File: src/rtl/tomasulo_pkg.sv
// Shared Tomasulo definitions: datapath widths, tag map and reservation-station entry layout.
package tomasulo_pkg;

  localparam int DATA_W       = 8;
  localparam int TAG_W        = 3;
  localparam logic [TAG_W-1:0] TAG_NONE = '0;
  localparam int ADD_TAG_BASE = 1;
  localparam int MUL_TAG_BASE = 4;

  typedef struct packed {
    logic              busy;
    logic [TAG_W-1:0]  qj;
    logic [TAG_W-1:0]  qk;
    logic [DATA_W-1:0] vj;
    logic [DATA_W-1:0] vk;
  } rs_entry_t;

endpackage

File: src/rtl/rs_age_matrix.sv
// Age matrix for a reservation station: tracks allocation order and grants the oldest ready slot.
module rs_age_matrix #(
  parameter int N = 3
) (
  input  logic         clk,
  input  logic         rst,
  input  logic [N-1:0] alloc_i,
  input  logic [N-1:0] free_i,
  input  logic [N-1:0] ready_i,
  output logic [N-1:0] grant_o
);

  // older_q[i][j] = 1 means slot j was allocated before slot i
  logic [N-1:0][N-1:0] older_q, older_d;

  always_comb begin
    older_d = older_q;
    for (int i = 0; i < N; i++) begin
      for (int j = 0; j < N; j++) begin
        if (free_i[i] || free_i[j] || i == j) begin
          older_d[i][j] = 1'b0;
        end else if (alloc_i[i]) begin
          older_d[i][j] = 1'b1;
        end else if (alloc_i[j]) begin
          older_d[i][j] = 1'b0;
        end
      end
    end
  end

  always_ff @(posedge clk or posedge rst) begin
    if (rst) begin
      older_q <= '0;
    end else begin
      older_q <= older_d;
    end
  end

  always_comb begin
    grant_o = '0;
    for (int i = 0; i < N; i++) begin
      grant_o[i] = ready_i[i] && ((older_q[i] & ready_i) == '0);
    end
  end

endmodule

File: src/rtl/add_rs_scheduler.sv
// Adder reservation station: allocates slots, snoops the CDB and dispatches the oldest ready op
// to the single shared adder, one operation in flight at a time.
module add_rs_scheduler #(
  parameter int NUM_ENTRIES = 3,
  parameter int DATA_W      = tomasulo_pkg::DATA_W,
  parameter int TAG_W       = tomasulo_pkg::TAG_W,
  parameter int TAG_BASE    = tomasulo_pkg::ADD_TAG_BASE
) (
  input  logic                   clk,
  input  logic                   rst,
  input  logic                   flush,
  input  logic                   issue_valid,
  output logic                   issue_ready,
  input  logic [TAG_W-1:0]       issue_qj,
  input  logic [DATA_W-1:0]      issue_vj,
  input  logic [TAG_W-1:0]       issue_qk,
  input  logic [DATA_W-1:0]      issue_vk,
  output logic [TAG_W-1:0]       issue_tag,
  input  logic                   cdb_valid,
  input  logic [TAG_W-1:0]       cdb_tag,
  input  logic [DATA_W-1:0]      cdb_data,
  output logic                   add_start,
  output logic [TAG_W-1:0]       add_tag,
  output logic [DATA_W-1:0]      add_src1,
  output logic [DATA_W-1:0]      add_src2,
  input  logic                   add_done,
  output logic [NUM_ENTRIES-1:0] rs_busy
);

  import tomasulo_pkg::rs_entry_t;
  import tomasulo_pkg::TAG_NONE;

  rs_entry_t slot_q [NUM_ENTRIES];
  rs_entry_t slot_d [NUM_ENTRIES];
  rs_entry_t sel;

  logic [NUM_ENTRIES-1:0] busy, ready, alloc_oh, grant, age_alloc, age_free;
  logic [TAG_W-1:0]       alloc_idx, sel_tag;
  logic                   do_issue, dispatch;
  logic                   in_flight_q, in_flight_d;
  logic                   add_start_q;
  logic [TAG_W-1:0]       add_tag_q;
  logic [DATA_W-1:0]      add_src1_q, add_src2_q;

  always_comb begin
    busy  = '0;
    ready = '0;
    for (int i = 0; i < NUM_ENTRIES; i++) begin
      busy[i]  = slot_q[i].busy;
      ready[i] = slot_q[i].busy && slot_q[i].qj == TAG_NONE && slot_q[i].qk == TAG_NONE;
    end
  end

  always_comb begin
    alloc_oh  = '0;
    alloc_idx = '0;
    for (int i = NUM_ENTRIES - 1; i >= 0; i--) begin
      if (!busy[i]) begin
        alloc_oh    = '0;
        alloc_oh[i] = 1'b1;
        alloc_idx   = TAG_W'(i);
      end
    end
  end

  assign issue_ready = (|(~busy)) && !flush;
  assign issue_tag   = TAG_W'(TAG_BASE) + alloc_idx;
  assign do_issue    = issue_valid && issue_ready;
  // add_done frees the adder in time for a same-cycle dispatch
  assign dispatch    = (!in_flight_q || add_done) && (|ready) && !flush;
  assign age_alloc   = do_issue ? alloc_oh : '0;
  assign age_free    = flush ? '1 : (dispatch ? grant : '0);

  rs_age_matrix #(.N(NUM_ENTRIES)) u_age (
    .clk     (clk),
    .rst     (rst),
    .alloc_i (age_alloc),
    .free_i  (age_free),
    .ready_i (ready),
    .grant_o (grant)
  );

  always_comb begin
    sel     = '0;
    sel_tag = '0;
    for (int i = 0; i < NUM_ENTRIES; i++) begin
      if (grant[i]) begin
        sel     = slot_q[i];
        sel_tag = TAG_W'(TAG_BASE + i);
      end
    end
  end

  always_comb begin
    for (int i = 0; i < NUM_ENTRIES; i++) begin
      slot_d[i] = slot_q[i];
      if (slot_q[i].busy && cdb_valid) begin
        if (slot_q[i].qj != TAG_NONE && slot_q[i].qj == cdb_tag) begin
          slot_d[i].qj = TAG_NONE;
          slot_d[i].vj = cdb_data;
        end
        if (slot_q[i].qk != TAG_NONE && slot_q[i].qk == cdb_tag) begin
          slot_d[i].qk = TAG_NONE;
          slot_d[i].vk = cdb_data;
        end
      end
      if (dispatch && grant[i]) begin
        slot_d[i] = '0;
      end
      if (do_issue && alloc_oh[i]) begin
        slot_d[i].busy = 1'b1;
        slot_d[i].qj   = issue_qj;
        slot_d[i].vj   = issue_vj;
        slot_d[i].qk   = issue_qk;
        slot_d[i].vk   = issue_vk;
        if (cdb_valid && issue_qj != TAG_NONE && issue_qj == cdb_tag) begin
          slot_d[i].qj = TAG_NONE;
          slot_d[i].vj = cdb_data;
        end
        if (cdb_valid && issue_qk != TAG_NONE && issue_qk == cdb_tag) begin
          slot_d[i].qk = TAG_NONE;
          slot_d[i].vk = cdb_data;
        end
      end
      if (flush) begin
        slot_d[i] = '0;
      end
    end
  end

  always_comb begin
    in_flight_d = in_flight_q;
    if (flush) begin
      in_flight_d = 1'b0;
    end else if (dispatch) begin
      in_flight_d = 1'b1;
    end else if (add_done) begin
      in_flight_d = 1'b0;
    end
  end

  always_ff @(posedge clk or posedge rst) begin
    if (rst) begin
      for (int i = 0; i < NUM_ENTRIES; i++) begin
        slot_q[i] <= '0;
      end
      in_flight_q <= 1'b0;
      add_start_q <= 1'b0;
      add_tag_q   <= '0;
      add_src1_q  <= '0;
      add_src2_q  <= '0;
    end else begin
      for (int i = 0; i < NUM_ENTRIES; i++) begin
        slot_q[i] <= slot_d[i];
      end
      in_flight_q <= in_flight_d;
      add_start_q <= dispatch;
      if (dispatch) begin
        add_tag_q  <= sel_tag;
        add_src1_q <= sel.vj;
        add_src2_q <= sel.vk;
      end
    end
  end

  assign add_start = add_start_q;
  assign add_tag   = add_tag_q;
  assign add_src1  = add_src1_q;
  assign add_src2  = add_src2_q;
  assign rs_busy   = busy;

endmodule

File: config.mk
export PLATFORM = ihp-sg13g2
export DESIGN_NAME = add_rs_scheduler
export DESIGN_NICKNAME = d
export VERILOG_FILES = /design/src/rtl/tomasulo_pkg.sv /design/src/rtl/rs_age_matrix.sv /design/src/rtl/add_rs_scheduler.sv
export SDC_FILE = /design/constraint.sdc
export NUM_CORES = 1
export LEC_CHECK = 0
export ABC_AREA = 1
export BUFFER_PORTS_ARGS = -buffer_cell sg13g2_buf_2
export CORE_MARGIN = 30
export CORE_UTILIZATION = 45
export DETAILED_ROUTE_END_ITERATION = 7
export HOLD_SLACK_MARGIN = 0.15
export MAX_ROUTING_LAYER = Metal4
export PLACE_DENSITY = 0.64
export SKIP_LAST_GASP = 1
export SLEW_MARGIN = 40
export SYNTH_ARGS = -nofsm -noshare
export SYNTH_HDL_FRONTEND = slang
export SYNTH_SLANG_ARGS = --single-unit
File: constraint.sdc
create_clock -name clk -period 2.91 [get_ports clk]
set_input_delay 0.582 -clock clk [delete_from_list [all_inputs] [get_ports clk]]
set_output_delay 0.582 -clock clk [all_outputs]
set_load 0.05 [all_outputs]
### Word level (Yosys, flattened, before mapping)

Index checks and enable logic that the tools add are counted.

| cells by class | value |
|---|---|
| add/sub/neg operators | 1 |
| equal/unequal tests | 8 |
| mux-type cells | 61 |
| bitwise operators | 4 |
| reduce and logical (&&, ||, !) cells | 79 |

Operators with widths:

| cell | number |
|---|---|
| $mux 23 | 9 |
| $mux 22 | 3 |
| $mux 8 | 8 |
| $mux 3 | 17 |
| $mux 16 | 3 |
| $reduce_bool 3->1 | 15 |
| $reduce_bool 4->1 | 9 |
| $logic_and 1x1->1 | 32 |
| $logic_not 3->1 | 9 |
| $eq 3x3->1 | 8 |
| $mux 1 | 19 |
| $reduce_and 2->1 | 6 |
| $and 3x3->3 | 2 |
| $reduce_or 3->1 | 2 |
| $logic_or 1x1->1 | 4 |
| $mux 2 | 2 |
| $add 1x3->3 const A | 1 |
| $and 2x3->3 | 1 |
| $not 3->3 | 1 |
| $logic_not 1->1 | 2 |

| word-level totals | value |
|---|---|
| register bits | 96 |
| bits of input ports | 39 |
| output and inout bits | 27 |
| word-level logic and storage cells | 179 |

### Logic depth before layout (Yosys ltp)

Gate-level depths: netlist of the first run.

| logic depth | value |
|---|---|
| depth in word-level cells | 10 |
| mapped depth | 13 |
| depth with buffers taken out | 11 |

### Modules after synthesis

A second synthesis of the first run with hierarchy kept.

| second synthesis, totals | value |
|---|---|
| cells, all modules | 735 |
| area total of the unflattened synthesis | 10,254.4 sq um |

Modules (own cells, without submodules):

| module | instances | cells each | area each (sq um) | seq. area each (sq um) |
|---|---|---|---|---|
| add_rs_scheduler | 1 | 695 | 9,604.8 | 4,360.0 |
| rs_age_matrix | 1 | 40 | 649.6 | 293.9 |

### Least setup slack after synthesis of the first run

No wires, ideal clock.

| timing path | value |
|---|---|
| kind | input port to flip-flop |
| from | input port flush |
| to | register slot_q[35] (netlist bit) |
| library setup time | 0.119 ns |
| arrival | 1.477 ns |
| required time | 2.791 ns |
| setup slack | 1.314 ns |
| stages on the path | 9 |
| buffers on the path | 1 |
| cells stage by stage | a21oi_2 nand2_1 nor2_1 buf_4 inv_2 nor2b_2 a21oi_2 nand2_1 nand2_1 |

| on the way | value |
|---|---|
| cells in the longest elaborated chain, start to end | 6 |
| elaborated cells on any way between the ends | 12 |
| those cells by class | 3 x mux; 9 x reduce/logical |

RTL lines:

| what | line | RTL |
|---|---|---|
| start, declared | add_rs_scheduler.sv:11 | `input logic flush,` |
| $logic_not 1->1 | add_rs_scheduler.sv:66, add_rs_scheduler.sv:70 |  |
| $logic_and 1x1->1 (on tied branches) | add_rs_scheduler.sv:70, add_rs_scheduler.sv:66 |  |
| $logic_and 1x1->1 (on tied branches) | add_rs_scheduler.sv:107, add_rs_scheduler.sv:68 |  |
| $mux 23 or $logic_and 1x1->1 (tied branches) | add_rs_scheduler.sv:107, add_rs_scheduler.sv:110 |  |
| $mux 23 or $reduce_bool 4->1 (tied branches) | n/a |  |
| $mux 23 or $reduce_and 2->1 (tied branches) | n/a |  |
| end signal, assigned by index | add_rs_scheduler.sv:154 | `slot_q[i] <= slot_d[i];` |
| end, declared | add_rs_scheduler.sv:33 | `rs_entry_t slot_q [NUM_ENTRIES];` |

Parallel ways exist; a longest one is shown, timed or not. The select of a mux whose other input is x is not followed.
A chain may end at the register's enable or synchronous reset.

### Worst setup path in the final report of the first run

| timing path | value |
|---|---|
| from | register slot_q (netlist bit rs_busy[1]) |
| to | register slot_q[65] (netlist bit) |

| on the way | value |
|---|---|
| cells in the longest elaborated chain, start to end | 9 |
| elaborated cells on any way between the ends | 22 |
| those cells by class | 5 x mux; 2 x bitwise; 15 x reduce/logical |

RTL lines:

| what | line | RTL |
|---|---|---|
| $logic_and 1x1->1 (2 in series) | add_rs_scheduler.sv:50 | `ready[i] = slot_q[i].busy && slot_q[i].qj == TAG_NONE && slot_q[i].qk == TAG_NONE;` |
| $and 3x3->3 or $reduce_or 3->1 (tied branches) | rs_age_matrix.sv:42, add_rs_scheduler.sv:70 |  |
| $logic_not 3->1 or $logic_and 1x1->1 (tied branches) | rs_age_matrix.sv:42, add_rs_scheduler.sv:70 |  |
| $logic_and 1x1->1 (on tied branches) | rs_age_matrix.sv:42, add_rs_scheduler.sv:70 |  |
| $logic_and 1x1->1 | add_rs_scheduler.sv:107 | `if (dispatch && grant[i]) begin` |
| $mux 23 | add_rs_scheduler.sv:107 |  |
| $mux 23 | add_rs_scheduler.sv:110 | `if (do_issue && alloc_oh[i]) begin` |
| $mux 23 | add_rs_scheduler.sv:125 | `if (flush) begin` |

Parallel ways exist; a longest one is shown, timed or not. The select of a mux whose other input is x is not followed.

==> results.md, run 1 <==
* Post_cts resized at 0
* Root buffer selected by CTS: buf_8
* Mapped Avg Cell Area at about 14 um^2
* Wirelength per Cell at 27.69 um
* Power Density at 291.5 nW/um^2
* Mapped Area at ~11,000 um^2
* Synth top area share at 0.4386
* CP Data Arrival Time at 2.01 ns
* Die width at 213.6 um
* Worst hold-check path type: reg -> reg
* RePlAce Congestion at 0.6588
* Starting Density at 0.4583
* Status: finished with violations
* Yosys cell types at 25
* Tap Cells at 0
* GRT Residual Overflow at 0
* Clock buffer depth at 2
* I/O pin total at 66
* Max rail drop VDD at around 17 mV
* Clk sinks at between 90 and 100
* Achievable frequency at about 0.54 GHz
* Static leakage at about 0.75 uW
* Vias in the first global route at 5,855
* Worst-path fanout max at 8
* Drt pass-1 iters at 5
* Core area at 23,150 um^2
* Final period utilization at 0.6313
* Most frequent cells in the layout: 260 x nand2_1, 207 x nand3_1, 95 x dfrbpq_1
* Top routing layer used: Metal4
* Clock Latency Late Sink at around 0.3 ns
* Metal4 WL post-DR at just over 500 um
* ANT cells at 0
* Most common cell after layout, fill and taps aside: nand2_1
* Number of max-cap violations at 0
* Synth Instances at approximately 780
* H-Tree Level Count at 4
* Height of the chip at 213.6 um
* Clock Skew at ~0.0066 ns
* Kind of critical path: reg -> reg
* Predominant post-synthesis flop cell: dfrbpq_1
* Row count at 40
* Largest net degree at the start of global routing at 17
* Worst endpoint required time at just over 3 ns
* Metal3 wire len at between 10,000 and 15,000 um
* DIE AREA at about 46,000 um^2
* Setup bufs post-CTS at 0
* CP endpoint kind: register
* Antenna-violating nets left at 0
* DP Area at 11,120 um^2
* Port Buffer Count at 63
* Minimum clock period at 1.837 ns
* TritonCTS Buffers at 17
* Global-route wire length before repair at around 38,000 um
* Final Cell Area at approximately 12,000 um^2
* RSZ-0062 raised after global routing: false
* Vias at about 5.5k
* Worst-margin pin slew at between 0.4 and 0.5 ns
* Wl on Metal2 at around 11,000 um
* Max-fanout violation count at 1
* FF+latch count, synth at 95
* Gr usage total at 0.1009
* Area contributors post-synth: dfrbpq_1 44%, nand2_1 18%, nand3_1 18%
* Drt initial violations at just under 300
* Share of cells above drive strength 1 at 0.1266
* Worst setup SP type: register
* Antenna violations before repair at 0
* Via density at 6.212
* Most area-hungry cell type in the Yosys netlist: dfrbpq_1
* TritonCTS clock tree: built
* Final #Nets at 925
* Wirelength, routed at 24,500 um
* Failing checks: fanout limit
* Hold Fails Final Rpt at 0
* TNS Setup at 0 ns
* DP HPWL at about 20,000 um
* P&R area growth vs syn at 11.92%
* Slew Limit Fails at 0
* DRC Markers at 0
* Final setup violation count at 0
* Max-slew headroom at 0.8257
* Ys Warns at 1
* Seq/Total Area, Yosys at 0.4386
* Hold-fix buffers at CTS at 0
* Worst-path clk slew at roughly 0.03 ns
* Tot Pwr at between 3000 and 4000 uW
worst paths after layout:
path | start | endpoint | slack [ns] | depth (start not counted)
max in group asynchronous | rst | slot_q[29] | 1.67 | 4
hold reg to reg | add_src2[2] | add_src2[2] | 0.29 | 2
min in group asynchronous | rst | slot_q[7] | 0.70 | 2
setup / recovery | rs_busy[1] | slot_q[65] | 1.07 | 10
hold / removal | add_src2[2] | add_src2[2] | 0.29 | 2
setup reg to reg | rs_busy[1] | slot_q[65] | 1.07 | 10
power by group:
group / switching, uW / total [uW] / internal, uW
sequential: 31.4 / 1900 / 1870
combinational: 251 / 362 / 111
clock: 378 / 1200 / 823
sequential cells by signal, indices dropped and copies added (netlist names):
name	count
slot_q	66
in_flight_q	1
add_tag	2
rs_busy	3
add_src1	8
add_src2	8
u_age.older_q	6
add_start	1
kinds of logic (layout without fill, tap and decap cells):
family / after synthesis / after routing / synth area share
XOR/XNOR: 12 / 12 / 0.01642
AND/OR/NAND/NOR: 553 / 553 / 0.4318
flip-flops: 95 / 95 / 0.4386
other: 1 / 2 / 0.0006840
buffers and inverters: 77 / 177 / 0.06857
AO/OA/AOI/OAI: 46 / 46 / 0.04395
critical path: stages, from the launching register on:
cell and delay, ns:
dfrbpq_1 0.27, nand2_1 0.10, nor2_2 0.16, nand2_1 0.10
nand3_1 0.06, nor2_1 0.07, nor3_1 0.36, buf_1 0.25
buf_1 0.18, nand3_1 0.11, nand2_1 0.05
metal layers:
| metal | track usage | vias to the layer above |
|---|---|---|
| Metal1 | - | 2864 |
| Metal3 | 0.1352 | 115 |
| Metal5 | - | - |
| Metal2 | 0.1579 | 2519 |
| Metal4 | 0.0001926 | 0 |
synthesized netlist by cell type, types with 6 or more instances:
| cell | number |
|---|---|
| buf_1 | 23 |
| nand4_1 | 6 |
| xnor2_1 | 7 |
| buf_2 | 11 |
| inv_1 | 21 |
| o21ai_1 | 13 |
| nor2_1 | 14 |
| nand3_1 | 207 |
| dfrbpq_1 | 95 |
| nor2_2 | 11 |
| a21oi_2 | 7 |
| a21oi_1 | 23 |
| buf_4 | 10 |
| nand2_1 | 260 |
| buf_8 | 7 |
| nand2b_1 | 36 |
stage by stage:
stage	util	hold WS (ns)	cells	worst slack, ns
final	0.5129	0.2896	885	1.073
after global routing	0.5129	0.3060	885	0.8966
after CTS	0.5129	0.2945	885	1.082
after detailed placement	0.4803	0.2842	867	0.8812
after global placement	0.4803	0.2818	867	0.9278
after floorplan	-	0.2693	785	0.4819
final cells by class:
cell class | count | area [um^2]
fill | 1420 | 11280
multi-input combinational | 611 | 5222
sequential | 95 | 4654
timing repair buffer | 133 | 1080
clock buffer | 17 | 749.3
inverter | 26 | 150.6
tie | 2 | 14.52
clock inverter | 1 | 5.443
Power figures use the tool's default switching activity.
==> run 2: changes to the inputs <==
PLACE_DENSITY = 0.66   (was 0.64)
clock period = 1.6 ns   (was 2.91 ns; I/O delays follow)
==> results.md, run 2 (synthesized netlist as in run 1, its figures left out) <==
* Biggest cell delay along the critical path at 0.20 ns (was 0.36 ns)
* Share of cells above drive strength 1 at 0.1609 (was 0.1266)
* Final period utilization at 0.9359 (was 0.6313)
* Minimum clock period at 1.497 ns (was 1.837 ns)
* Max-fanout violation count at 1 (unchanged)
* RePlAce Congestion at 0.6729 (was 0.6588)
* DP HPWL at 21,470 um (was 20,320 um)
* Worst-path fanout max at 8 (unchanged)
* Row count at 40 (unchanged)
* Antenna-violating nets left at 0 (unchanged)
* Seq pwr share at 0.541 (was 0.548)
* Achievable frequency at 0.6678 GHz (was 0.5443 GHz)
* Final Worst Setup Slack at 0.1026 ns (was 1.073 ns)
* Clock Latency Late Sink at 0.30 ns (about the same)
* DRC Markers at 0 (unchanged)
* I/O pin total at 66 (unchanged)
* Worst hold-check path type: in -> reg (was reg -> reg)
* Max-slew headroom at 0.8900 (was 0.8257)
* Top reg by flops: slot_q (unchanged)
* Switching share of power at 0.1957 (was 0.1909)
* Max rail drop VDD at 16.04 mV (was 16.88 mV)
* Pint at 5128 uW (was 2800 uW)
* Die width at 213.6 um (unchanged)
* CP most frequent cell: nand2_1 (unchanged)
* Global-route wire length before repair at 39,480 um (was 37,760 um)
* Register area at 4654 um^2 (unchanged)
* Clock Skew at 0.006005 ns (was 0.006625 ns)
* Clock power share at 0.346 (was 0.347)
* Max reg flops at 66 (unchanged)
* ANT cells at 0 (unchanged)
* Area of the multi-input gates at 5233 um^2 (was 5222 um^2)
* Kind of critical path: reg -> reg (unchanged)
* Min Hold Slack at 0.2294 ns (was 0.2896 ns)
* Drt initial violations at 333 (was 292)
* CP delay by family, top: simple AND/OR/NAND/NOR gates (unchanged)
* Hold Fails Final Rpt at 0 (unchanged)
* CP startpoint: rs_busy[2] (was rs_busy[1])
* Fillers at 1,332 (was 1,420)
* Slowest CP cell: buf_1 (was nor3_1)
* Failing checks: fanout limit (unchanged)
* Tap Cells at 0 (unchanged)
* P&R area growth vs syn at 16.77% (was 11.92%)
* Buf/Inv on CP at 3 (was 2)
* Starting Density at 0.4583 (unchanged)
* Gr usage total at 0.1049 (was 0.1009)
* TritonCTS clock tree: built (unchanged)
* TNS Setup at 0 ns (unchanged)
* Worst-path clk slew at 0.03 ns (about the same)
* H-Tree Level Count at 4 (unchanged)
* Port Buffer Count at 63 (unchanged)
* Worst setup SP type: register (unchanged)
* Drt pass-1 iters at 5 (unchanged)
* CP Data Arrival Time at 1.68 ns (was 2.01 ns)
* Vias in the first global route at 5,938 (was 5,855)
* Antenna violations before repair at 0 (unchanged)
* Height of the chip at 213.6 um (unchanged)
* TritonCTS Buffers at 17 (unchanged)
* Worst-path cell chain: buf_1 > a21oi_2 > nand2_1 > nor2_1 > buf_1 > buf_1 > nand3_1 > nand2_1 > nand2_1 > nand2_1 (was nand2_1 > nor2_2 > nand2_1 > nand3_1 > nor2_1 > nor3_1 > buf_1 > buf_1 > nand3_1 > nand2_1)
* CP endpoint kind: register (unchanged)
* Net Switching at 1248 uW (was 661.0 uW)
* Most common cell after layout, fill and taps aside: nand2_1 (unchanged)
* Clock buffer depth at 2 (unchanged)
* Core area at 23,150 um^2 (unchanged)
* Wirelength, routed at 25,720 um (was 24,500 um)
* Root buffer selected by CTS: buf_8 (unchanged)
* Number of max-cap violations at 0 (unchanged)
* Final #Nets at 966 (was 925)
* Via density at 6.164 (was 6.212)
* Combinational power share at 0.113 (was 0.105)
* DIE AREA at 45,610 um^2 (unchanged)
* RSZ-0062 raised after global routing: false (unchanged)
* Core Util, Final at 0.5352 (was 0.5129)
* Status: finished with violations (unchanged)
* DP Area at 11,510 um^2 (was 11,120 um^2)
* Worst-margin pin slew at 0.2758 ns (was 0.4370 ns)
* GRT Residual Overflow at 0 (unchanged)
* Final Cell Area at 12,390 um^2 (was 11,880 um^2)
* Largest net degree at the start of global routing at 17 (unchanged)
* Worst r2r src: rs_busy[2] (was rs_busy[1])
* Power Density at 514.7 nW/um^2 (was 291.5 nW/um^2)
* Wirelength per Cell at 27.78 um (was 27.69 um)
* Clk sinks at 95 (unchanged)
* Final setup violation count at 0 (unchanged)
* Vias at 5,708 (was 5,498)
* Pre-CTS WS at 0.02506 ns (was 0.8812 ns)
* Worst endpoint required time at 1.78 ns (was 3.09 ns)
* Static leakage at 0.7416 uW (was 0.7508 uW)
* Worst Hold Launch: issue_qj[1] (was add_src2[2])
* Slew Limit Fails at 0 (unchanged)
* Most frequent cells in the layout: 260 x nand2_1, 207 x nand3_1, 95 x dfrbpq_1 (unchanged)
-- run 2: what timing repair did --
action / in CTS / in global routing
hold buffers: 0 / 0
endpoints found under the hold margin: 0 / 0
gates resized for setup: 0 / 9
setup buffers: 0 / 7
endpoints found under the setup margin: 0 / 68
-- run 2: worst min-delay path: cells and delay by family --
| kind | cells | cell delay, ns |
|---|---|---|
| and+or+nand+nor | 2 | 0.10 |
| buffers and inverters | 1 | 0.07 |
-- run 2: area by class of cell --
class                   instances  area share
tie cells                       2    0.001171
repair buffers                174      0.1277
inverters                      26     0.01230
clock inverters                 1   0.0004393
flip-flops and latches         95      0.3756
multi-input cells             611      0.4223
clock buffers                  17     0.06048
-- run 2: stage by stage --
step	cells	power (uW)
after floorplan	785	3945
after global placement	901	4171
after detailed placement	901	4185
after CTS	919	6375
after global routing	926	6562
final	926	6377
-- run 2: worst paths after layout --
kind | endpoint | slack, ns | cells after the start
min reg2reg | add_src2[2] | 0.29 | 2
min in group asynchronous | slot_q[23] | 0.43 | 3
max reg2reg | slot_q[46] | 0.10 | 10
max in group asynchronous | slot_q[66] | 0.80 | 4
min | slot_q[43] | 0.23 | 3
max | slot_q[46] | 0.10 | 10
-- run 2: power by group through the flow --
stage	Clock, uW	Combinational (uW)	Sequential (uW)
3_3_place_gp	0	691	3480
2_1_floorplan	0	398	3550
4_1_cts	2220	704	3450
6_report	2200	720	3450
5_1_grt	2310	787	3460
3_5_place_dp	0	702	3480
-- run 2: routing by layer --
layer | part of all wire | wire length, um | track usage
Metal5 | 0 | 0 | -
Metal4 | 0.019 | 489 | 0
Metal3 | 0.51 | 13120 | 0.1378
Metal2 | 0.47 | 12120 | 0.1678
==> run 3: changes to the inputs <==
PLACE_DENSITY = 0.64   (was 0.66)
SLEW_MARGIN = unset   (was 40)
clock period = 1.9 ns   (was 1.6 ns; I/O delays follow)
==> results.md, run 3 (synthesized netlist as in run 1, its figures left out) <==
* Height of the chip at 213.6 um (unchanged)
* Critical R2R Capture: slot_q[9] (was slot_q[46])
* R2R cell count at 11 (was 10)
* Clock buffer depth at 2 (unchanged)
* Net Switching at 1049 uW (was 1248 uW)
* Most frequent cells in the layout: 260 x nand2_1, 207 x nand3_1, 95 x dfrbpq_1 (unchanged)
* Gr usage total at 0.1022 (was 0.1049)
* Clock Latency Late Sink at 0.30 ns (about the same)
* DP HPWL at 20,700 um (was 21,470 um)
* GRT Residual Overflow at 0 (unchanged)
* Die width at 213.6 um (unchanged)
* P&R area growth vs syn at 13.54% (was 16.77%)
* Core area at 23,150 um^2 (unchanged)
* Setup bufs post-CTS at 0 (unchanged)
* Worst endpoint required time at 2.09 ns (was 1.78 ns)
* Share of cells above drive strength 1 at 0.1312 (was 0.1609)
* CP Data Arrival Time at 1.81 ns (was 1.68 ns)
* Achievable frequency at 0.6149 GHz (was 0.6678 GHz)
* TritonCTS Buffers at 17 (unchanged)
* Register area at 4654 um^2 (unchanged)
* Wirelength per Cell at 27.86 um (was 27.78 um)
* Most common cell after layout, fill and taps aside: nand2_1 (unchanged)
* Max-fanout violation count at 1 (unchanged)
* Max reg flops at 66 (unchanged)
* Worst-path cell chain: nor2_2 > nand2_1 > nor2_2 > nor3_1 > nor2b_1 > nand2_1 > buf_2 > nand3_1 > nand2_1 > nand2_1 > nand2_1 (was buf_1 > a21oi_2 > nand2_1 > nor2_1 > buf_1 > buf_1 > nand3_1 > nand2_1 > nand2_1 > nand2_1)
* Worst-path fanout max at 8 (unchanged)
* Hold-fix buffers at CTS at 0 (unchanged)
* Combinational power share at 0.108 (was 0.113)
* Seq pwr share at 0.544 (was 0.541)
* CP endpoint kind: register (unchanged)
* Clock power share at 0.348 (was 0.346)
* Worst R2R Setup Slack at 0.27 ns (was 0.10 ns)
* Wirelength, routed at 25,270 um (was 25,720 um)
* Starting Density at 0.4583 (unchanged)
* Power Density at 443.7 nW/um^2 (was 514.7 nW/um^2)
* Hold Fails Final Rpt at 0 (unchanged)
* Number of max-cap violations at 0 (unchanged)
* Via density at 6.265 (was 6.164)
* Final #Nets at 947 (was 966)
* Critical Path End: slot_q[9] (was slot_q[46])
* Final period utilization at 0.8559 (was 0.9359)
* Pint at 4295 uW (was 5128 uW)
* Slew Limit Fails at 0 (unchanged)
* Post_cts resized at 0 (unchanged)
* Biggest cell delay along the critical path at 0.21 ns (was 0.20 ns)
* CP startpoint: slot_q[63] (was rs_busy[2])
* Tot Pwr at 5345 uW (was 6377 uW)
* Fillers at 1,400 (was 1,332)
* Root buffer selected by CTS: buf_8 (unchanged)
* H-Tree Level Count at 4 (unchanged)
* RePlAce Congestion at 0.6564 (was 0.6729)
* Worst hold-check path type: reg -> reg (was in -> reg)
* CP most frequent cell: nand2_1 (unchanged)
* Worst r2r src: slot_q[63] (was rs_busy[2])
* Antenna violations before repair at 0 (unchanged)
* Drt pass-1 iters at 5 (unchanged)
* RSZ-0062 raised after global routing: false (unchanged)
* TNS Setup at 0 ns (unchanged)
* Minimum clock period at 1.626 ns (was 1.497 ns)
* DRC Markers at 0 (unchanged)
* Failing checks: fanout limit (unchanged)
* Max rail drop VDD at 7.603 mV (was 16.04 mV)
* Drt initial violations at 420 (was 333)
* Largest net degree at the start of global routing at 17 (unchanged)
* Kind of critical path: reg -> reg (unchanged)
* Antenna-violating nets left at 0 (unchanged)
* Slowest CP cell: dfrbpq_1 (was buf_1)
* Status: finished with violations (unchanged)
* Area of the multi-input gates at 5222 um^2 (was 5233 um^2)
* Vias in the first global route at 5,908 (was 5,938)
* Vias at 5,682 (was 5,708)
* ANT cells at 0 (unchanged)
* Global-route wire length before repair at 38,590 um (was 39,480 um)
* Final setup violation count at 0 (unchanged)
* Core Util, Final at 0.5204 (was 0.5352)
* Worst setup SP type: register (unchanged)
* Worst-margin pin slew at 0.2718 ns (was 0.2758 ns)
* Hold Path Stages at 2 (was 3)
* Worst-path clk slew at 0.03 ns (about the same)
* Clock Skew at 0.01039 ns (was 0.006005 ns)
* Static leakage at 0.7430 uW (was 0.7416 uW)
* Max-slew headroom at 0.8916 (was 0.8900)
* TritonCTS clock tree: built (unchanged)
* I/O pin total at 66 (unchanged)
* Top reg by flops: slot_q (unchanged)
* DIE AREA at 45,610 um^2 (unchanged)
* Switching share of power at 0.1963 (was 0.1957)
* Row count at 40 (unchanged)
* Tap Cells at 0 (unchanged)
* Clk sinks at 95 (unchanged)
* Port Buffer Count at 63 (unchanged)
==> run 3: changes by cell type in the layout (fill, tap and decap cells not counted), sizes merged <==
cell | before | now
buf | 191 | 172
==> run 3: area by class of cell <==
class                   count  share of cell area
flip-flops and latches     95              0.3863
clock inverters             1           0.0004518
clock buffers              17             0.06220
repair buffers            155              0.1038
inverters                  26             0.01265
tie cells                   2            0.001205
multi-input cells         611              0.4334
==> run 3: stage by stage <==
stage / cell area [um^2] / worst slack [ns] / std cells / hold WS [ns]
final: 12050 / 0.2738 / 907 / 0.2888
after global routing: 12050 / 0.1436 / 907 / 0.2876
after CTS: 12050 / 0.2859 / 907 / 0.2760
after detailed placement: 11290 / 0.2222 / 889 / 0.2833
after global placement: 11290 / 0.2394 / 889 / 0.2825
after floorplan: 10620 / 0.4823 / 785 / 0.2693
==> run 3: how the worst min path moves through the flow <==
stage | from | end | slack, ns
5_1_grt | issue_qj[1] | slot_q[20] | 0.29
2_1_floorplan | u_age.older_q[7] | u_age.older_q[7] | 0.27
6_report | add_src1[7] | add_src1[7] | 0.29
3_3_place_gp | add_src1[6] | add_src1[6] | 0.28
4_1_cts | add_done | in_flight_q | 0.28
3_5_place_dp | add_src1[7] | add_src1[7] | 0.28
==> run 3: metal layers <==
| metal | vias to the layer above | wire, um | global-route usage |
|---|---|---|---|
| Metal5 | - | 0 | - |
| Metal4 | 0 | 756 | 0 |
| Metal3 | 176 | 12770 | 0.1347 |
| Metal2 | 2601 | 11740 | 0.1632 |
| Metal1 | 2905 | - | - |
==> run 3: power groups by stage <==
stage               clock, uW  sequential [uW]  combinational (uW)
detailed placement          0             2930                 574
CTS                      1890             2910                 577
global placement            0             2930                 568
global route             1950             2920                 634
finish                   1860             2910                 576
floorplan                   0             2990                 335
==> run 3: critical path: cells and delay by family, from the launching register on <==
kind	cells	cell delay (ns)
DFF	1	0.21
and+or+nand+nor	10	1.12
buffers and inverters	1	0.19
